## config.mk

```make
export PLATFORM = asap7
export DESIGN_NAME = mem_ctrl
export DESIGN_NICKNAME = d
export VERILOG_FILES = /design/src/rtl/mem_ctrl.sv
export SDC_FILE = /design/constraint.sdc
export NUM_CORES = 1
export LEC_CHECK = 0
export BUFFER_PORTS_ARGS = -buffer_cell BUFx2_ASAP7_75t_R
export CORE_MARGIN = 3
export CORE_UTILIZATION = 45
export CORNER = WC
export DETAILED_ROUTE_END_ITERATION = 12
export PLACE_DENSITY = 0.83
export SLEW_MARGIN = 20
export SYNTH_ARGS = -nofsm -noshare
export SYNTH_HDL_FRONTEND = slang
export SYNTH_SLANG_ARGS = --single-unit
```

## constraint.sdc

```tcl
# times in ps, capacitances in fF
create_clock -name clk -period 470 [get_ports clk]
set_clock_uncertainty 20 [all_clocks]
set_input_delay 47 -clock clk [delete_from_list [all_inputs] [get_ports clk]]
set_output_delay 47 -clock clk [all_outputs]
set_load 2 [all_outputs]
```

## src/rtl/mem_ctrl.sv

```systemverilog
// mem_ctrl: sequences one arbiter request at a time onto a synchronous single-port SRAM.
// Optional: define MEM_CTRL_PERF_CNT_EN to add saturating read/write/error counters.
module mem_ctrl #(
    parameter int DATA_W = 64,
    parameter int ADDR_W = 64,
    parameter int MEM_AW = 10,
    parameter int RD_LAT = 2
) (
    input  logic              clk,
    input  logic              reset,
    input  logic [ADDR_W-1:0] addr_m,
    input  logic [DATA_W-1:0] dout_m,
    input  logic              req_m,
    input  logic              wr_m,
    output logic [DATA_W-1:0] din_m,
    output logic              rdy_m,
    output logic              err_m,
    output logic              mem_en,
    output logic              mem_we,
    output logic [MEM_AW-1:0] mem_addr,
    output logic [DATA_W-1:0] mem_wdata,
    input  logic [DATA_W-1:0] mem_rdata
`ifdef MEM_CTRL_PERF_CNT_EN
    ,
    output logic [31:0]       rd_cnt,
    output logic [31:0]       wr_cnt,
    output logic [15:0]       err_cnt
`endif
);

    typedef enum logic [1:0] {
        IDLE  = 2'd0,
        ISSUE = 2'd1,
        WAIT  = 2'd2,
        RESP  = 2'd3
    } state_t;

    localparam logic [2:0] LAT_M1 = 3'(RD_LAT - 1);

    state_t              state_q, state_d;
    logic                wr_q, wr_d;
    logic                err_q, err_d;
    logic                abort_q, abort_d;
    logic [2:0]          cnt_q, cnt_d;
    logic [DATA_W-1:0]   din_q, din_d;
    logic [MEM_AW-1:0]   mem_addr_q, mem_addr_d;
    logic [DATA_W-1:0]   mem_wdata_q, mem_wdata_d;
    logic                rdy_q, rdy_d;
    logic                err_o_q, err_o_d;
    logic                mem_en_q, mem_en_d;
    logic                mem_we_q, mem_we_d;
    logic                drop;
    logic                oor;
    logic                unused_addr_lsb;

    assign oor             = |addr_m[ADDR_W-1:MEM_AW+3];
    assign unused_addr_lsb = ^addr_m[2:0];

    always_comb begin
        state_d     = state_q;
        wr_d        = wr_q;
        err_d       = err_q;
        abort_d     = abort_q;
        cnt_d       = cnt_q;
        din_d       = din_q;
        mem_addr_d  = mem_addr_q;
        mem_wdata_d = mem_wdata_q;
        drop        = 1'b0;
        case (state_q)
            IDLE: begin
                abort_d = 1'b0;
                if (req_m) begin
                    wr_d = wr_m;
                    if (oor) begin
                        err_d   = 1'b1;
                        state_d = RESP;
                        if (!wr_m) din_d = '0;
                    end else begin
                        err_d       = 1'b0;
                        mem_addr_d  = addr_m[MEM_AW+2:3];
                        mem_wdata_d = dout_m;
                        state_d     = ISSUE;
                    end
                end
            end
            ISSUE: begin
                // A dropped request still lets the issued access finish, but never responds.
                drop    = abort_q | ~req_m;
                abort_d = drop;
                if (wr_q) begin
                    state_d = drop ? IDLE : RESP;
                end else begin
                    cnt_d   = LAT_M1;
                    state_d = WAIT;
                end
            end
            WAIT: begin
                drop    = abort_q | ~req_m;
                abort_d = drop;
                if (cnt_q == 3'd0) begin
                    if (!drop) din_d = mem_rdata;
                    state_d = drop ? IDLE : RESP;
                end else begin
                    cnt_d = cnt_q - 3'd1;
                end
            end
            RESP: begin
                state_d = IDLE;
            end
            default: begin
                state_d = IDLE;
            end
        endcase
        rdy_d    = (state_d == RESP);
        err_o_d  = (state_d == RESP) & err_d;
        mem_en_d = (state_d == ISSUE);
        mem_we_d = (state_d == ISSUE) & wr_d;
    end

    always_ff @(posedge clk) begin
        if (reset) begin
            state_q     <= IDLE;
            wr_q        <= 1'b0;
            err_q       <= 1'b0;
            abort_q     <= 1'b0;
            cnt_q       <= 3'd0;
            din_q       <= '0;
            mem_addr_q  <= '0;
            mem_wdata_q <= '0;
            rdy_q       <= 1'b0;
            err_o_q     <= 1'b0;
            mem_en_q    <= 1'b0;
            mem_we_q    <= 1'b0;
        end else begin
            state_q     <= state_d;
            wr_q        <= wr_d;
            err_q       <= err_d;
            abort_q     <= abort_d;
            cnt_q       <= cnt_d;
            din_q       <= din_d;
            mem_addr_q  <= mem_addr_d;
            mem_wdata_q <= mem_wdata_d;
            rdy_q       <= rdy_d;
            err_o_q     <= err_o_d;
            mem_en_q    <= mem_en_d;
            mem_we_q    <= mem_we_d;
        end
    end

    // The response is masked by req_m so a request withdrawn during RESP is not acknowledged.
    assign rdy_m     = rdy_q & req_m;
    assign err_m     = err_o_q & req_m;
    assign din_m     = din_q;
    assign mem_en    = mem_en_q;
    assign mem_we    = mem_we_q;
    assign mem_addr  = mem_addr_q;
    assign mem_wdata = mem_wdata_q;

`ifdef MEM_CTRL_PERF_CNT_EN
    logic [31:0] rd_cnt_q, wr_cnt_q;
    logic [15:0] err_cnt_q;

    always_ff @(posedge clk) begin
        if (reset) begin
            rd_cnt_q  <= '0;
            wr_cnt_q  <= '0;
            err_cnt_q <= '0;
        end else if (rdy_m) begin
            if (err_o_q) begin
                if (err_cnt_q != '1) err_cnt_q <= err_cnt_q + 16'd1;
            end else if (wr_q) begin
                if (wr_cnt_q != '1) wr_cnt_q <= wr_cnt_q + 32'd1;
            end else begin
                if (rd_cnt_q != '1) rd_cnt_q <= rd_cnt_q + 32'd1;
            end
        end
    end

    assign rd_cnt  = rd_cnt_q;
    assign wr_cnt  = wr_cnt_q;
    assign err_cnt = err_cnt_q;
`endif

endmodule

```

# Yosys cells after proc, flatten, opt, wreduce, memory -nomap -nowiden
# Cells that the tools add are included.
totals:
  in_bits: 196
  register_bits: 150
classes:
  n_reduce_logical: 10
  add_sub_neg: 1
  mux: 21
  bitwise_logic: 7
  n_eq_ne: 12
op_table:
  columns: ["operator", "count"]
  rows:
  - ["$mux W64", 5]
  - ["$pmux W64 S2", 1]
  - ["$reduce_or A51 Y1", 1]
  - ["$ne A2 B2 Y1 const B", 7]
  - ["$mux W2", 5]
  - ["$pmux W2 S4", 1]
  - ["$eq A2 B2 Y1 const B", 3]
  - ["$mux W3", 2]
  - ["$pmux W3 S2", 1]
  - ["$reduce_and A3 Y1", 2]
  - ["$reduce_and A6 Y1", 1]
  - ["$reduce_bool A2 Y1", 3]
  - ["$mux W1", 5]
  - ["$and A1 B1 Y1", 4]
  - ["$eq A2 B1 Y1 const B", 2]
  - ["$logic_not A3 Y1", 1]
  - ["$sub A3 B1 Y3 const B", 1]
  - ["$logic_not A2 Y1", 1]
  - ["$not A1 Y1", 2]
  - ["$pmux W1 S2", 1]
  - ["$reduce_or A2 Y1", 1]
  - ["$or A1 B1 Y1", 1]

# Depth between registers and ports, before layout
# Gate-level depths: netlist of run 1.
depth:
  word_depth: 7
  mapped_depth: 10

# Least setup slack after synthesis of run 1
# No wires, ideal clock.
synth_path:
  path_kind: "input-to-reg"
  start: "in addr_m[40]"
  end: "reg mem_addr_q[2] (netlist: mem_addr[2])"
  setup_ps: 27.3
  t_arrival_ps: 469.4
  path_slack_ps: -46.7
  n_path_buf: 4
  required_ps: 422.7
  cell_stages: 10
  cell_sequence: "OR4x1 OR5x1 OR4x1 OR3x1 BUFx6f BUFx12f BUFx12f NAND2x1 OA211x2 BUFx3"
synth_via:
  elab_chain_len: 3
synth_rtl:
  columns: ["element", "line", "text"]
  rows:
  - ["start, declared", "11", "input logic [ADDR_W-1:0] addr_m,"]
  - ["$reduce_or A51 Y1", "56", "assign oor = |addr_m[ADDR_W-1:MEM_AW+3];"]
  - ["$not A1 Y1 (no source line)", null, null]
  - ["$reduce_and A3 Y1 (no source line)", null, null]
  - ["end signal, assigned", "141", "mem_addr_q <= mem_addr_d;"]
  - ["end, declared", "46", "logic [MEM_AW-1:0] mem_addr_q, mem_addr_d;"]
# Every way passes these cells.
# A chain may end at the register's enable or synchronous reset.

# Final worst setup path of run 1
layout_path:
  start: "in addr_m[13]"
  end: "reg mem_wdata_q[27] (netlist: mem_wdata[27])"
layout_via:
  elab_chain_len: 3
layout_rtl:
  columns: ["element", "line", "text"]
  rows:
  - ["$reduce_or A51 Y1", "56", null]
  - ["$not A1 Y1 (no source line)", null, null]
  - ["$reduce_and A3 Y1 (no source line)", null, null]
  - ["end signal, assigned", "142", "mem_wdata_q <= mem_wdata_d;"]
  - ["end, declared", "47", "logic [DATA_W-1:0] mem_wdata_q, mem_wdata_d;"]
# Every way passes these cells.

==> results of run 1 <==
==> cell usage in the layout, fill, tap and decap left out, types with 3 or more instances in the layout <==
cell type,count
INVx5,3
BUFx2,740
NAND2x1,78
OR5x1,5
BUFx10,17
OAI21x1,66
BUFx3,4
DFFHQNx1,150
AND2x2,8
OR4x1,73
INVx1,214
NOR2x1,4
AO21x1,6
BUFx5,4
OR3x1,66
AND3x1,3
OA211x2,77
BUFx6f,11
BUFx24,4
==> metrics by stage <==
step / power (µW) / cells
after floorplan: 397.6 / 910
after global placement: 429.7 / 1240
after detailed placement: 430.4 / 1240
after CTS: 786.5 / 1528
after global routing: 815.8 / 1667
final: 798.0 / 1667
==> state kept, by name, indices dropped and copies added, names as in the netlist <==
register,flops
mem_en,1
mem_addr,10
mem_wdata,64
abort_q,1
err_o_q,1
state_q,2
cnt_q,3
din_m,64
rdy_q,1
wr_q,1
mem_we,1
err_q,1
==> layer usage <==
metal	track usage	wire [µm]
M3	0.1778	1878
M7	0	0
M6	0	0
M4	0.06876	587
M2	0.1399	1019
M5	0.06774	425
==> power breakdown <==
group	total (µW)	internal [µW]	switching [µW]
combinational	148	75.6	70.4
clock	336	204	132
sequential	314	310	4.13
==> kinds of logic after synthesis <==
kind of cell	synth area share
AO/OA/AOI/OAI	0.1720
buffers and inverters	0.2115
flip-flops	0.4078
AND/OR/NAND/NOR	0.2087
==> what timing repair did <==
item / 4_1_cts / 5_1_grt
hold buffers: 256 / 139
hold endpoints to repair: 143 / 66
endpoints found under the setup margin: 0 / 0
==> worst register-to-register path: cells and delay by family, from the launching register on <==
family / cells / stage delay (ps)
flip-flops: 1 / 87
AO/OA/AOI/OAI: 1 / 19
buffers and inverters: 2 / 140
AND/OR/NAND/NOR: 3 / 172
==> final timing paths <==
check / startpoint / endpoint
hold reg to reg: err_q / err_o_q
hold / removal: mem_rdata[14] / din_m[14]
setup / recovery: addr_m[13] / mem_wdata[27]
setup reg to reg: state_q[0] / din_m[22]
==> layout make-up <==
cell class,instances,area (µm²),share of cell area
Multi-Input combinational cell,399,40.82,0.2537
Clock inverter,9,1.881,0.01169
Timing Repair Buffer,759,56.40,0.3505
Clock buffer,23,5.395,0.03352
Inverter,215,9.419,0.05853
Sequential cell,150,43.74,0.2718
Tap cell,112,3.266,0.02030
==> results.yml, run 1 <==
floorplan:
  core_area_um2: 232.7
  die_x_um: 21.44
  die_area_um2: 459.6
  placementRows: 56
  chipHeight_um: 21.44
  start_util: 0.4609
  boundaryPins: 338
yosys:
  synthTopCellsByCount: "INVx1 (215), DFFHQNx1 (150), NAND2x1 (78), OA211x2 (77)"
  synth_area_um2: 107.3
  yosys.cell_types.count: 26
  synthTopCellsByArea: "DFFHQNx1 (41%), INVx1 (8.8%), OA211x2 (8.4%), OAI21x1 (7.2%), OR4x1 (6.9%)"
  synth.most_common_cell: "INVx1"
  yosysTopAreaCell: "DFFHQNx1"
  yosys_warnings: 1
  synth-main-ff-cell: "DFFHQNx1"
  synth_area_per_cell_um2: 0.1179
  syn_inst: 910
  synthesis.nets: 1106
  yosysTopAreaCellShare: 0.4078
  ys_seq_elements: 150
  synth_seq_area_share: 0.4078
  async_flop_share: 0
route:
  wire_per_inst_um: 2.347
  dr.first_iter.drc_count: 326
  viasPerCell: 6.296
  drcViolationCount: 0
  vias: 10500
  drt_wl_total_mm: 3.912
  final_antenna_net_count: 0
  firstDrtPassIters: 4
placement:
  postPlaceCellArea_um2: 124.8
  hpwl_mm: 2.563
  place_ws_ps: -72.97
  globalplace.congestion: 0.5717
  numPortBuffers: 334
cells_and_area:
  final_nets: 1738
  drive_above_1_share: 0.5666
  syn_to_final_growth_pct: 50.04
  postLayoutCellArea_um2: 160.9
  antennaDiodeCount: 0
  n_fill_cell: 927
  fin_util: 0.6915
grt:
  grt_pass1_vias: 9600
  grt_pass1_wl_mm: 5.269
  grt_max_degree: 99
  track_usage: 0.09155
  overflow: 0
timing:
  setup_slack_ps: 15.27
  slew_viol_final: 0
  setup_viol_count_final: 0
  final.setup.tns_ps: 0
  fin_hold_ws_ps: 5.730
  slew-limit-headroom: 0.2475
  fin_crit_sh: 0.9675
  min_period_ps: 454.7
  max_freq_ghz: 2.199
  finalHoldViolCount: 0
  rsz0062_at_grt: "no"
  worst_pin_slew_ps: 240.8
critical_path:
  crit_type: "in -> reg"
  end_kind: "flip-flop"
  path_depth: 9
  reg2reg_slack_ps: 21
  crit_chain: "BUFx2 > OR4x1 > OR5x1 > OR3x1 > OR3x1 > BUFx6f > NAND2x1 > OA211x2 > BUFx2"
  cp_max_fo: 38
  worstPathArrival_ps: 530
  crit_buf_inv: 3
  cp_slowest_cell: "OR3x1"
  crit_family: "simple AND/OR/NAND/NOR gates"
  worstPathRequired_ps: 545
  worst_r2r_path_depth: 6
  start_kind: "input port"
  slowest_delay_ps: 83
clock_network:
  cts_tree: "built"
  cts_root_buf: "BUFx4"
  clock_latency_ps: 123
  cts_buffer_depth: 2
  cts_resized: 0
  clkSinkCount: 150
  numCtsBuffers: 17
  cts_setup_buffers: 0
  clkTransAtPathRegs_ps: 25
  htree_num_levels: 4
pwr:
  powerDensity_mw_per_mm2: 4959
  ir_drop_mv: 2.601
  leakagePower_uw: 2.349
worst_hold_path:
  hold_depth: 6
  hp-class: "in -> reg"
job:
  timing.max_cap.violations: 0
outcome:
  status: "complete, no violations"
No activity file was read; power rests on OpenSTA's default activity.
==> run 2: changes to the inputs <==
Settings changed: ABC_AREA set to 1, CORE_UTILIZATION 45 to 47, PLACE_DENSITY 0.83 to 0.84.
==> results.yml, run 2 <==
route:
  wire_per_inst_um: 2.663
  firstDrtPassIters: 4
  vias: 11660
  viasPerCell: 6.716
  dr.first_iter.drc_count: 176
  final_antenna_net_count: 0
  drt_wl_total_mm: 4.623
  drcViolationCount: 0
critical_path:
  cp_max_fo: 25
  startpoint: "state_q[0]"
  start_kind: "flip-flop"
  end_kind: "flip-flop"
  rr_startpoint: "state_q[0]"
  worstPathArrival_ps: 541
  crit_type: "reg -> reg"
  worstPathRequired_ps: 545
yosys:
  synthTopCellsByCount: "INVx1 (161), DFFHQNx1 (150), AOI21x1 (143), OAI21x1 (140), NAND3x1 (75)"
  ys_seq_elements: 150
  synth_xor_area_frac: 0
  synth-main-ff-cell: "DFFHQNx1"
  synth_area_um2: 120.9
  synthAdderAreaFrac: 0
  synthesis.nets: 1129
  synth_comb_area_leader: "compound AO/OA/AOI/OAI gates"
  async_flop_share: 0
  synthSimpleGateAreaFrac: 0.2289
  synth_compound_area_frac: 0.2794
  yosys.cell_types.count: 23
  synth_area_per_cell_um2: 0.1296
  yosysTopAreaCell: "DFFHQNx1"
  synthTopCellsByArea: "DFFHQNx1 (36%), AOI21x1 (14%), OAI21x1 (14%), NAND3x1 (9.9%), INVx1 (5.8%)"
  syn_inst: 933
  synth_seq_area_share: 0.3618
  synth.most_common_cell: "INVx1"
  yosys_warnings: 1
  yosysTopAreaCellShare: 0.3618
floorplan:
  boundaryPins: 338
  start_util: 0.4830
  core_area_um2: 250.3
  die_x_um: 22.04
  chipHeight_um: 22.04
  placementRows: 58
  die_area_um2: 485.7
worst_hold_path:
  hp-class: "in -> reg"
  holdCritStartpoint: "wr_m"
clock_network:
  clock_latency_ps: 125
  clkSinkCount: 150
  numCtsBuffers: 17
  cts_buffer_depth: 2
  cts_root_buf: "BUFx4"
  cts_tree: "built"
  htree_num_levels: 4
  cts_setup_buffers: 0
  clkTransAtPathRegs_ps: 28
pwr:
  clkPwrFrac: 0.270
  powerDensity_mw_per_mm2: 6086
  intPower_uw: 664.9
  switchingPower_uw: 422.4
  leakagePower_uw: 2.116
  swShare: 0.3877
  ir_drop_mv: 4.029
  power_frac_seq: 0.352
  combPwrFrac: 0.379
timing:
  finalHoldViolCount: 0
  setup_slack_ps: 4.638
  fin_crit_sh: 0.9901
  slew_viol_final: 0
  final.setup.tns_ps: 0
  setup_viol_count_final: 0
  fin_hold_ws_ps: 2.148
  min_period_ps: 465.4
  rsz0062_at_grt: "yes"
  slew-limit-headroom: 0.1811
  worst_pin_slew_ps: 262.0
  max_freq_ghz: 2.149
job:
  timing.max_cap.violations: 0
grt:
  grt_pass1_vias: 10810
  grt_max_degree: 65
  track_usage: 0.1013
  grt_pass1_wl_mm: 6.143
  overflow: 0
cells_and_area:
  fin_util: 0.7152
  syn_to_final_growth_pct: 48.07
  seqCellArea_um2: 43.75
  final_nets: 1803
  final_cell_mix: "BUFx2 (701), INVx1 (160), DFFHQNx1 (149), AOI21x1 (143), OAI21x1 (140)"
  multi_input_area_um2: 61.51
  drive_above_1_share: 0.4846
  layout_commonest_cell: "BUFx2"
  antennaDiodeCount: 0
  n_fill_cell: 927
placement:
  numPortBuffers: 334
  hpwl_mm: 2.922
  globalplace.congestion: 0.5645
  place_ws_ps: 16.01
outcome:
  status: "complete, no violations"
==> run 2: cell types whose count changed after synthesis, sizes merged, moves of 51 or more <==
cell and change:
AND3 +67, AOI21 +142, BUF -67, INV -51, NAND3 +74, NOR2 +59
OA211 -75, OAI21 +74, OR3 -65, OR4 -73
==> run 2: per-stage QoR <==
| step | power [µW] | cell area [µm²] | instances |
|---|---|---|---|
| floorplan | 674.5 | 120.9 | 933 |
| global placement | 745.1 | 144.9 | 1343 |
| detailed placement | 749.2 | 144.9 | 1343 |
| CTS | 1064 | 172.5 | 1652 |
| global route | 1117 | 179.0 | 1736 |
| finish | 1089 | 179.0 | 1736 |
==> run 2: worst paths after layout <==
kind / endpoint / slack (ps) / cells after the start
worst max-delay path: mem_wdata[61] / 5 / 9
worst min-delay path: din_m[42] / 2 / 6
worst max register to register: mem_wdata[61] / 5 / 9
worst min register to register: din_m[58] / 57 / 1
==> run 2: what timing repair did <==
item | CTS | global route
endpoints found under the hold margin | 138 | 77
setup endpoints to repair | 0 | 18
hold buffers | 277 | 84
gates resized for setup | 0 | 7
==> run 2: power groups by stage <==
stage / Sequential, µW / Clock, µW / Combinational [µW]
4_1_cts: 381 / 292 / 390
6_report: 383 / 294 / 413
3_5_place_dp: 392 / 0 / 357
2_1_floorplan: 390 / 0 / 284
5_1_grt: 385 / 304 / 429
3_3_place_gp: 391 / 0 / 354
==> run 2: routing by layer <==
| metal | vias up | wire length, µm | global-route usage |
|---|---|---|---|
| M7 | - | 0 | 0 |
| M6 | 0 | 5 | 0 |
| M5 | 2 | 385 | 0.05110 |
| M4 | 269 | 798 | 0.07924 |
| M3 | 1033 | 2205 | 0.2007 |
| M2 | 6000 | 1228 | 0.1680 |
| M1 | 4355 | - | - |
==> run 2: cell type report <==
cell class / instances / share of cell area
tap: 116 / 0.01890
sequential: 150 / 0.2444
timing repair buffer: 734 / 0.3107
clock buffer: 17 / 0.01881
multi-input combinational: 540 / 0.3436
inverter: 164 / 0.04080
clock inverter: 15 / 0.02272
==> run 2: cell families after synthesis <==
group,count (synthesis)
compound gates,291
buf+inv,243
flops,150
simple gates,249
==> run 2: worst max-delay path, cell delays in order (launching register included) <==
cell,delay [ps]
DFFHQNx2,109
INVx2,30
NOR2x2,25
INVx1,20
AO21x1,29
NAND2x1,21
AOI21x1,42
BUFx6f,64
NAND3x1,31
AOI21x1,23
==> run 3: changes to the inputs <==
--- a/config.mk
+++ b/config.mk
@@ -12,4 +12,5 @@
 export CORNER = WC
 export DETAILED_ROUTE_END_ITERATION = 12
+export MAX_ROUTING_LAYER = M5
 export PLACE_DENSITY = 0.84
 export SLEW_MARGIN = 20
--- a/constraint.sdc
+++ b/constraint.sdc
@@ -4,3 +4,3 @@
 set_input_delay 47 -clock clk [delete_from_list [all_inputs] [get_ports clk]]
 set_output_delay 47 -clock clk [all_outputs]
-set_load 2 [all_outputs]
+set_load 1 [all_outputs]
==> results.yml, run 3 (synthesized netlist as in run 2, its figures left out) <==
critical_path:
  cp_max_fo: 11
  worstPathArrival_ps: 562
  end_kind: "flip-flop"
  crit_type: "reg -> reg"
  worstPathRequired_ps: 564
  start_kind: "flip-flop"
cells_and_area:
  n_fill_cell: 862
  syn_to_final_growth_pct: 49.37
  final_nets: 1811
  postLayoutCellArea_um2: 180.6
  final_cell_mix: "BUFx2 (698), INVx1 (158), DFFHQNx1 (149), AOI21x1 (143), OAI21x1 (140)"
  antennaDiodeCount: 0
  multi_input_area_um2: 61.51
  seqCellArea_um2: 43.75
  drive_above_1_share: 0.4883
  fin_cells: 1744
  layout_commonest_cell: "BUFx2"
timing:
  finalHoldViolCount: 13
  rsz0062_at_grt: "yes"
  setup_slack_ps: 2.257
  fin_crit_sh: 0.9952
  setup_viol_count_final: 0
  worst_pin_slew_ps: 239.1
  max_freq_ghz: 2.138
  slew_viol_final: 0
  slew-limit-headroom: 0.2529
  min_period_ps: 467.7
  final.setup.tns_ps: 0
  fin_hold_ws_ps: -59.64
pwr:
  ir_drop_mv: 3.491
  powerDensity_mw_per_mm2: 6077
  leakagePower_uw: 2.172
grt:
  grt_pass1_wl_mm: 6.140
  grt_pass1_vias: 10530
  grt_max_degree: 65
  overflow: 0
  track_usage: 0.1320
placement:
  globalplace.congestion: 0.6197
  postPlaceCellArea_um2: 145.5
  hpwl_mm: 2.900
  place_ws_ps: 13.48
  numPortBuffers: 334
  dp.cells: 1347
route:
  dr.first_iter.drc_count: 304
  firstDrtPassIters: 4
  drcViolationCount: 0
  drt_wl_total_mm: 4.666
  vias: 11710
  wire_per_inst_um: 2.675
  final_antenna_net_count: 0
  viasPerCell: 6.714
clock_network:
  cts_buffer_depth: 2
  clock_latency_ps: 125
  numCtsBuffers: 17
  cts_root_buf: "BUFx4"
  htree_num_levels: 4
  cts_tree: "built"
  clkTransAtPathRegs_ps: 29
  clkSinkCount: 150
floorplan:
  start_util: 0.4830
  placementRows: 58
  die_x_um: 22.04
  die_area_um2: 485.7
  boundaryPins: 338
  chipHeight_um: 22.04
  core_area_um2: 250.3
outcome:
  status: "finished with violations"
  violations: "negative hold slack"
job:
  timing.max_cap.violations: 0
worst_hold_path:
  hp-class: "in -> reg"
==> run 3: cell count changes in the layout (fill, tap and decap cells not counted), sizes merged <==
cell	change
BUF	+10
CKINVDC	-3
INV	+1
==> run 3: routing by layer <==
layer / global-route usage / routed length [µm] / vias to the layer above
M1: - / - / 4371
M7: - / 0 / -
M2: 0.1809 / 1305 / 6074
M4: 0.06816 / 756 / 233
M6: - / 0 / 0
M5: 0.03839 / 322 / 0
M3: 0.2085 / 2282 / 1031
==> run 3: report_power, final <==
group          switching [µW]  internal [µW]
clock                     141            148
sequential               21.1            362
combinational             241            182
total                     404            692
==> run 3: critical path: stages (launching register included) <==
cell	delay [ps]
DFFHQNx2	108
INVx2	30
NOR2x2	26
NAND2x2	26
OAI21x1	26
NAND2x1	24
AND2x4	40
INVx5	23
BUFx6f	44
NAND3x1	33
BUFx2	35
AOI21x1	17
==> run 3: final timing paths <==
kind                    from       endpoint  slack, ps  depth (start not counted)
setup / recovery  state_q[0]  mem_wdata[19]          2                         11
setup reg to reg  state_q[0]  mem_wdata[19]          2                         11
hold reg to reg    din_m[29]      din_m[29]         58                          1
hold / removal         reset  mem_wdata[39]        -60                          2
==> run 3: repair_timing <==
action,in CTS,in global routing
resized for setup,0,18
hold buffers,277,71
hold endpoints to repair,138,75
endpoints found under the setup margin,0,75
setup buffers,0,13
==> run 3: final cells by class <==
type | instances | area share
clock buffers | 19 | 0.02091
well taps | 116 | 0.01873
multi-input cells | 540 | 0.3406
repair buffers | 742 | 0.3196
inverters | 164 | 0.04061
flip-flops and latches | 150 | 0.2423
clock inverters | 13 | 0.01728
==> run 3: stage by stage <==
step,power [µW],utilization
floorplan,660.6,-
global placement,736.7,0.5814
detailed placement,741.0,0.5814
CTS,1052,0.6896
global route,1124,0.7215
finish,1097,0.7215
